**config.mk**
```make
export PLATFORM = ihp-sg13g2
export DESIGN_NAME = bcd_updown_counter
export DESIGN_NICKNAME = d
export VERILOG_FILES = /design/src/rtl/bcd_pkg.sv /design/src/rtl/bcd_digit.sv /design/src/rtl/bcd_updown_counter.sv
export SDC_FILE = /design/constraint.sdc
export NUM_CORES = 1
export LEC_CHECK = 0
export BUFFER_PORTS_ARGS = -buffer_cell sg13g2_buf_2
export CAP_MARGIN = 20
export CORE_UTILIZATION = 50
export CTS_CLUSTER_DIAMETER = 60
export DETAILED_ROUTE_END_ITERATION = 10
export PLACE_DENSITY = 0.83
export SLEW_MARGIN = 20
export SYNTH_ARGS = -nofsm -noshare
export SYNTH_HDL_FRONTEND = slang
export SYNTH_SLANG_ARGS = --single-unit
export TNS_END_PERCENT = 20
```
**constraint.sdc**
```tcl
create_clock -name clk -period 1.4 [get_ports clk]
set_input_delay 0.21 -clock clk [delete_from_list [all_inputs] [get_ports clk]]
set_output_delay 0.21 -clock clk [all_outputs]
set_load 0.01 [all_outputs]
```
**src/rtl/bcd_pkg.sv**
```systemverilog
// Shared BCD digit type, limits and legality check for the packed-BCD counter blocks.
package bcd_pkg;

  typedef logic [3:0] bcd_digit_t;

  localparam bcd_digit_t BCD_MAX = 4'd9;
  localparam bcd_digit_t BCD_MIN = 4'd0;

  function automatic logic is_bcd(input bcd_digit_t d);
    return d <= BCD_MAX;
  endfunction

endpackage

```
**src/rtl/bcd_digit.sv**
```systemverilog
// One BCD digit of the up/down counter: load with illegal-digit scrub, single up/down step.
module bcd_digit
  import bcd_pkg::*;
(
  input  logic       clk,
  input  logic       reset,
  input  logic       step,
  input  logic       up,
  input  logic       load,
  input  bcd_digit_t ld_digit,
  output bcd_digit_t digit,
  output logic       at_max,
  output logic       at_min
);

  always_ff @(posedge clk) begin
    if (reset) begin
      digit <= BCD_MIN;
    end else if (load) begin
      // Illegal digits are scrubbed to zero so count always stays valid BCD.
      digit <= is_bcd(ld_digit) ? ld_digit : BCD_MIN;
    end else if (step) begin
      if (up) begin
        digit <= at_max ? BCD_MIN : digit + 4'd1;
      end else begin
        digit <= at_min ? BCD_MAX : digit - 4'd1;
      end
    end
  end

  assign at_max = (digit == BCD_MAX);
  assign at_min = (digit == BCD_MIN);

  digit_is_bcd: assert property (@(posedge clk) disable iff (reset) is_bcd(digit));

endmodule

```
**src/rtl/bcd_updown_counter.sv**
```systemverilog
// N-digit packed-BCD up/down counter with parallel load, wrap/saturate mode and cascade carry.
module bcd_updown_counter
  import bcd_pkg::*;
#(
  parameter int unsigned DIGITS   = 3,
  parameter int unsigned SATURATE = 0
) (
  input  logic                clk,
  input  logic                reset,
  input  logic                en,
  input  logic                up,
  input  logic                load,
  input  logic [4*DIGITS-1:0] load_val,
  output logic [4*DIGITS-1:0] count,
  output logic                carry_out,
  output logic                wrap_pulse,
  output logic                load_err
);

  localparam bit Sat = (SATURATE != 0);

  logic [DIGITS-1:0] at_max;
  logic [DIGITS-1:0] at_min;
  logic [DIGITS-1:0] up_chain;
  logic [DIGITS-1:0] dn_chain;
  logic [DIGITS-1:0] step;
  logic [DIGITS-1:0] ld_ok;
  logic              terminal;
  logic              hold;

  assign terminal  = up ? (&at_max) : (&at_min);
  assign hold      = Sat & terminal;
  assign carry_out = en & ~load & terminal;

  for (genvar k = 0; k < DIGITS; k++) begin : g_digit
    if (k == 0) begin : g_lsd
      assign up_chain[k] = 1'b1;
      assign dn_chain[k] = 1'b1;
    end else begin : g_upper
      // Ripple form of &at_max[k-1:0] / &at_min[k-1:0].
      assign up_chain[k] = up_chain[k-1] & at_max[k-1];
      assign dn_chain[k] = dn_chain[k-1] & at_min[k-1];
    end

    assign step[k]  = en & (up ? up_chain[k] : dn_chain[k]) & ~hold;
    assign ld_ok[k] = is_bcd(load_val[4*k +: 4]);

    bcd_digit u_digit (
      .clk      (clk),
      .reset    (reset),
      .step     (step[k]),
      .up       (up),
      .load     (load),
      .ld_digit (load_val[4*k +: 4]),
      .digit    (count[4*k +: 4]),
      .at_max   (at_max[k]),
      .at_min   (at_min[k])
    );
  end

  always_ff @(posedge clk) begin
    if (reset) begin
      wrap_pulse <= 1'b0;
      load_err   <= 1'b0;
    end else begin
      wrap_pulse <= carry_out;
      load_err   <= load & ~(&ld_ok);
    end
  end

endmodule

```
==> flow_summary.json, run 1 <==
{
  "io-pin-count": 32,
  "vias": 1332,
  "min_period_over_period_pct": 97.40,
  "root_buffer": "buf_2",
  "nNetsFinal": 248,
  "numCtsBuffers": 3,
  "critPathRequiredTime_ns": 1.19,
  "die_y_microns": 103.2,
  "clk_latency_ns": 0.18,
  "start_util_pct": 53.44,
  "rr_startpoint": "g_digit[0].u_digit.digit[0]$_SDFFE_PP0P_",
  "placed_cell_area_sq_mm": 0.002576,
  "avgViaCountPerCell": 5.817,
  "yosysWarnings": 1,
  "crit_path_start": "g_digit[0].u_digit.digit[3]$_SDFFE_PP0P_",
  "tightest_slew_ns": 0.2590,
  "syn_area_per_cell_sq_um": 13.59,
  "grt_pass1_vias": 1258,
  "place.gp.congestion": 0.5033,
  "syn2layout_area_growth_pct": 15.22,
  "drt_iter0_drc": 169,
  "synth_area_leader_cell": "dfrbpq_1",
  "status": "finished, final reports clean",
  "min_from": "load_val[0]",
  "drv_slew": 0,
  "dieWidth_microns": 103.2,
  "synth.cell_area_sq_mm": 0.002324,
  "finalCriticalPeriod_ns": 1.364,
  "power_mw": 0.9092,
  "peakVddDrop_mv": 1.916,
  "hp-class": "input port to flip-flop",
  "yosysSeqAreaShare_pct": 29.51,
  "wl_per_cell_microns": 20.87,
  "htree_levels": 1,
  "die_area_sq_mm": 0.01065,
  "drt-total-wl_microns": 4780,
  "rsz0062_at_grt": "true",
  "finalSetupViolCount": 0,
  "grt_max_degree": 9,
  "p_leak_nw": 110.7,
  "taps": 0,
  "drive_gt1_share_pct": 20.96,
  "critical_path_class": "flip-flop to primary output",
  "syn_inst": 171,
  "drv_cap": 0,
  "rr_worst_depth": 7,
  "ys_seq_elements": 14,
  "slew_headroom_pct": 89.67,
  "cts_tree": "done",
  "rows": 17,
  "hold_violations": 0,
  "clk_pin_slew_ns": 0.08,
  "finalInstanceArea_sq_mm": 0.002678,
  "synthDistinctLibCells": 31,
  "crit_path_start_kind": "flip-flop",
  "cp.arrival_ns": 1.15,
  "endpoint_kind": "primary output",
  "final_common_cell": "buf_2",
  "grt-ovfl-total": 0,
  "drc": 0,
  "antenna_cells": 0,
  "netlist.area_leader.share_pct": 29.51,
  "grt_pass1_wl_microns": 7524,
  "coreArea_sq_mm": 0.004349,
  "antenna_found_initial": 0,
  "critPathMaxFanout": 3,
  "port_buffers": 31,
  "grtUsageTotal_pct": 6.159,
  "clk_path_buf_depth": 2,
  "drtAntennaViolNets": 0,
  "hpwl_microns": 3805,
  "timing.fmax_mhz": 733.4,
  "p_per_area_mw_per_mm2": 339.5,
  "synth_area_leaders": "dfrbpq_1 (30%), o21ai_1 (8.2%), a21oi_1 (6.6%), nor2_1 (5.6%), nor3_1 (5.1%)",
  "skew_ns": 0.005103,
  "drt-pass1-iter-count": 4,
  "fanout_violations": 0,
  "layout_common_cells": "buf_2 (35), buf_1 (22), o21ai_1 (21)",
  "clock_sinks": 14,
  "holdPathStages": 3
}
[sequential cells by signal, summed over array words and instances (netlist names)]
signal	count
load_err	1
wrap_pulse	1
g_digit.u_digit.digit	12
[cell families (layout without fill, tap and decap cells)]
group                     after synthesis  after routing  synth area share (%)
and+or+nand+nor                        80             80                 32.71
AOI/OAI and AO/OA                      48             48                 20.37
other                                   1             14                0.3123
muxes                                   1              1                0.7807
xor gates and xnor gates                7              7                 4.372
DFF                                    14             14                 29.51
buffers and inverters                  20             65                 11.94
[power breakdown]
group	switching, mW	internal, mW
sequential	0.0160	0.564
combinational	0.116	0.0875
clock	0.0818	0.0434
[final timing paths]
path | to | slack, ns
max | carry_out | 0.04
min | g_digit[0].u_digit.digit[0]$_SDFFE_PP0P_ | 0.22
min reg2reg | wrap_pulse$_SDFF_PP0_ | 0.46
max reg2reg | g_digit[2].u_digit.digit[3]$_SDFFE_PP0P_ | 0.14
[critical path: stages, from the launching register on]
cell and delay (ns):
dfrbpq_2 0.23, nand3_1 0.11, nor4_2 0.18, and2_1 0.13, a22oi_1 0.07, nor4_2 0.15, buf_2 0.12
[stage by stage]
stage                     worst slack (ns)  setup TNS [ns]  hold WS [ns]  std cells  utilization [%]
after CTS                          0.01088               0        0.2117        221            59.91
after global routing              -0.04090        -0.04090        0.2170        229            61.58
after global placement              0.1644               0        0.4016        218            59.24
after detailed placement            0.1038               0        0.4083        218            59.24
after floorplan                     0.1654               0        0.2687        184                -
final                              0.03640               0        0.2184        229            61.58
[cell usage after synthesis]
master / instances
a21o_1: 3
a21oi_1: 17
a21oi_2: 1
a221oi_1: 3
a22oi_1: 3
and2_1: 8
and3_1: 2
buf_1: 4
buf_16: 2
buf_4: 3
buf_8: 3
dfrbpq_1: 14
inv_1: 8
mux2_1: 1
nand2_1: 8
nand2b_1: 2
nand3_1: 8
nand3b_1: 4
nand4_1: 1
nor2_1: 18
nor2b_1: 4
nor3_1: 13
nor3_2: 1
nor4_1: 1
nor4_2: 3
o21ai_1: 21
or2_1: 4
or3_1: 3
tiehi: 1
xnor2_1: 4
xor2_1: 3
[repair_timing]
item	in CTS	in global routing
endpoints found under the setup margin	1	1
gates resized for setup	1	7
pin swaps	0	5
cloned	0	0
hold buffers	0	0
setup buffers	0	8
[per-layer routing]
layer / track usage, % / vias up / wire [microns]
Metal3: 8.659 / 46 / 1976
Metal1: - / 714 / -
Metal5: 0 / - / 0
Metal4: 0 / 0 / 286
Metal2: 17.13 / 572 / 2517
[cell type report]
cell class / count / area, sq um
fill: 260 / 1671
multi-input combinational: 136 / 1357
sequential: 14 / 698.5
timing repair buffer: 54 / 450.0
tie: 14 / 101.6
inverter: 8 / 43.55
clock buffer: 3 / 27.22
Power figures use the tool's default switching activity.
==> inputs of run 2 (changes only) <==
--- a/config.mk
+++ b/config.mk
@@ -8,11 +8,13 @@
 export BUFFER_PORTS_ARGS = -buffer_cell sg13g2_buf_2
 export CAP_MARGIN = 20
 export CORE_UTILIZATION = 50
+export CTS_BUF_LIST = sg13g2_buf_8
 export CTS_CLUSTER_DIAMETER = 60
 export DETAILED_ROUTE_END_ITERATION = 10
-export PLACE_DENSITY = 0.83
+export PLACE_DENSITY = 0.82
 export SLEW_MARGIN = 20
 export SYNTH_ARGS = -nofsm -noshare
 export SYNTH_HDL_FRONTEND = slang
+export SYNTH_HIERARCHICAL = 1
 export SYNTH_SLANG_ARGS = --single-unit
 export TNS_END_PERCENT = 20
==> flow_summary.json, run 2 <==
{
  "drive_gt1_share_pct": 19.01,
  "cp_slowest_cell": "nor4_2",
  "clk_path_buf_depth": 2,
  "n_fill_cell": 295,
  "power_mw": 1.081,
  "die_area_sq_mm": 0.01110,
  "drt-metal2-wl_microns": 2769,
  "rr_startpoint": "g_digit[0].u_digit/digit[3]$_SDFFE_PP0P_",
  "cp_cell_sequence": "inv_1, nor4_2, nand4_1, o21ai_1, and2_2, buf_2",
  "ys_seq_elements": 14,
  "clk_latency_ns": 0.13,
  "clock_sinks": 14,
  "grt_pass1_wl_microns": 8222,
  "cp.arrival_ns": 1.09,
  "numCtsBuffers": 3,
  "peakVddDrop_mv": 2.729,
  "tightest_slew_ns": 0.1779,
  "cts_hold_buf": 0,
  "yosysMostFrequentCell": "o21ai_1",
  "p_leak_nw": 127.1,
  "cts_setup_buffers": 0,
  "utilization_pct": 60.54,
  "tns_ns": 0,
  "start_util_pct": 51.90,
  "io-pin-count": 32,
  "synthDistinctLibCells": 27,
  "yosys.area_share.simple_pct": 36.37,
  "syn_inst": 184,
  "min_period_over_period_pct": 92.56,
  "wl_metal3_microns": 2206,
  "final_common_cell": "buf_2",
  "skew_ns": 0.0007112,
  "antenna_cells": 0,
  "final_cell_count_no_fill": 242,
  "synth_area_leaders": "dfrbpq_1 (28%), o21ai_1 (8.1%), nand2b_1 (7.0%), buf_16 (5.5%), a221oi_1 (5.3%)",
  "synth_compound_area_share_pct": 17.59,
  "port_buffers": 31,
  "crit_path_start_kind": "flip-flop",
  "critical_path_class": "flip-flop to primary output",
  "hpwl_microns": 4020,
  "placed_cells": 239,
  "status": "finished, final reports clean",
  "max_flop_register": "g_digit.u_digit/digit",
  "htree_levels": 1,
  "antenna_found_initial": 0,
  "taps": 0,
  "syn2layout_area_growth_pct": 16.64,
  "critPathMaxFanout": 3,
  "synth_comb_area_leader": "simple AND/OR/NAND/NOR gates",
  "endpoint_kind": "primary output",
  "die_y_microns": 105.4,
  "finalInstanceArea_sq_mm": 0.002887,
  "dieWidth_microns": 105.4,
  "crit_path_start": "g_digit[1].u_digit/digit[3]$_SDFFE_PP0P_",
  "nNetsFinal": 261,
  "root_buffer": "buf_8",
  "yosysWarnings": 6,
  "critPathRequiredTime_ns": 1.19,
  "finalCriticalPeriod_ns": 1.296,
  "finalSetupViolCount": 0,
  "vias": 1453,
  "synthTopCellsByCount": "o21ai_1 (22), nand2b_1 (19), dfrbpq_1 (14), nand3_1 (14), and2_1 (13)",
  "synth.cell_area_sq_mm": 0.002475,
  "avgViaCountPerCell": 6.004,
  "synth_xor_area_share_pct": 3.519,
  "drv_cap": 0,
  "slew_headroom_pct": 92.91,
  "grt-ovfl-total": 0,
  "timing.fmax_mhz": 771.7,
  "route.metal4.wl_microns": 219,
  "rows": 18,
  "syn_area_per_cell_sq_um": 13.45,
  "drt_iter0_drc": 96,
  "drt-total-wl_microns": 5194,
  "largest_reg_flops": 12,
  "p_per_area_mw_per_mm2": 374.4,
  "synth_area_leader_cell": "dfrbpq_1",
  "rr_worst_depth": 8,
  "drc": 0,
  "hp-class": "input port to flip-flop",
  "cpPeakStageDelay_ns": 0.21,
  "endpoint": "carry_out",
  "synth_mux_area_share_pct": 0,
  "grtUsageTotal_pct": 6.507,
  "clk_pin_slew_ns": 0.03,
  "grt_max_degree": 9,
  "coreArea_sq_mm": 0.004768,
  "netlist.area_leader.share_pct": 27.71,
  "placed_cell_area_sq_mm": 0.002745,
  "holdPathStages": 2,
  "yosysSeqAreaShare_pct": 27.71,
  "grt_pass1_vias": 1430,
  "drt-pass1-iter-count": 5,
  "wl_per_cell_microns": 21.46,
  "cts_tree": "done",
  "fanout_violations": 0,
  "rr_endpoint": "g_digit[1].u_digit/digit[2]$_SDFFE_PP0P_",
  "reg2reg_setup_slack_ns": 0.17,
  "layout_common_cells": "buf_2 (31), buf_1 (26), o21ai_1 (22)",
  "drv_slew": 0,
  "place.gp.congestion": 0.5088,
  "drtAntennaViolNets": 0,
  "hold_violations": 0,
  "rsz0062_at_grt": "false",
  "synthFlopType": "dfrbpq_1",
  "reg_top3": "g_digit.u_digit/digit (12), load_err (1), wrap_pulse (1)"
}
## run 2: cell count changes after synthesis, sizes merged, moves of 4 or more
cell and delta:
nand2b +17, inv +4, nand3 +6, and2 +5, nor3 -8, a21oi -10
nor2 -8, a221oi +6, nor4 +5, nand2 -7
## run 2: worst min-delay path by stage
stage | start | to | slack, ns
3_5_place_dp | reset | g_digit[1].u_digit/digit[0]$_SDFFE_PP0P_ | 0.38
4_1_cts | reset | g_digit[1].u_digit/digit[0]$_SDFFE_PP0P_ | 0.24
6_report | reset | g_digit[1].u_digit/digit[0]$_SDFFE_PP0P_ | 0.25
5_1_grt | reset | g_digit[1].u_digit/digit[0]$_SDFFE_PP0P_ | 0.26
2_1_floorplan | reset | g_digit[0].u_digit/digit[0]$_SDFFE_PP0P_ | 0.26
3_3_place_gp | reset | g_digit[0].u_digit/digit[0]$_SDFFE_PP0P_ | 0.38
## run 2: through the flow
stage	setup WS (ns)	hold slack, ns
after global routing	0.002772	0.2553
final	0.1042	0.2505
after CTS	0.03227	0.2449
after global placement	0.1524	0.3760
after floorplan	0.04173	0.2627
after detailed placement	0.09091	0.3824
## run 2: metal layers
metal,GRT usage [%],up-vias,part of all wire [%]
Metal5,0,-,0
Metal1,-,769,-
Metal3,9.644,47,42
Metal2,17.00,637,53
Metal4,0.3541,0,4.2
## run 2: cells by family after synthesis
family | Yosys count
compound gates | 42
buf+inv | 24
simple gates | 94
other cells | 4
flops | 14
xor+xnor | 6
## run 2: area by class of cell
cell class	count	area [sq um]	share of cell area [%]
multi-input combinational	142	1490	51.60
sequential	14	687.7	23.82
tie	14	101.6	3.520
clock buffer	3	70.76	2.451
inverter	12	67.13	2.326
timing repair buffer	57	469.9	16.28
## run 2: critical path, delay by kind of cell, from the launching register on
kind / cells / cell delay, ns
flip-flops: 1 / 0.20
AND/OR/NAND/NOR: 3 / 0.51
AO/OA/AOI/OAI: 1 / 0.10
buffers and inverters: 2 / 0.16
## run 2: where the power goes
group          switching, mW  total [mW]  internal (mW)
clock network         0.0899       0.248          0.158
registers             0.0203       0.592          0.572
logic                  0.131       0.241          0.110
total                  0.241        1.08          0.840
## run 2: what timing repair did
action / 4_1_cts / 5_1_grt
setup endpoints to repair: 1 / 1
resized for setup: 1 / 8
pin swaps: 0 / 3
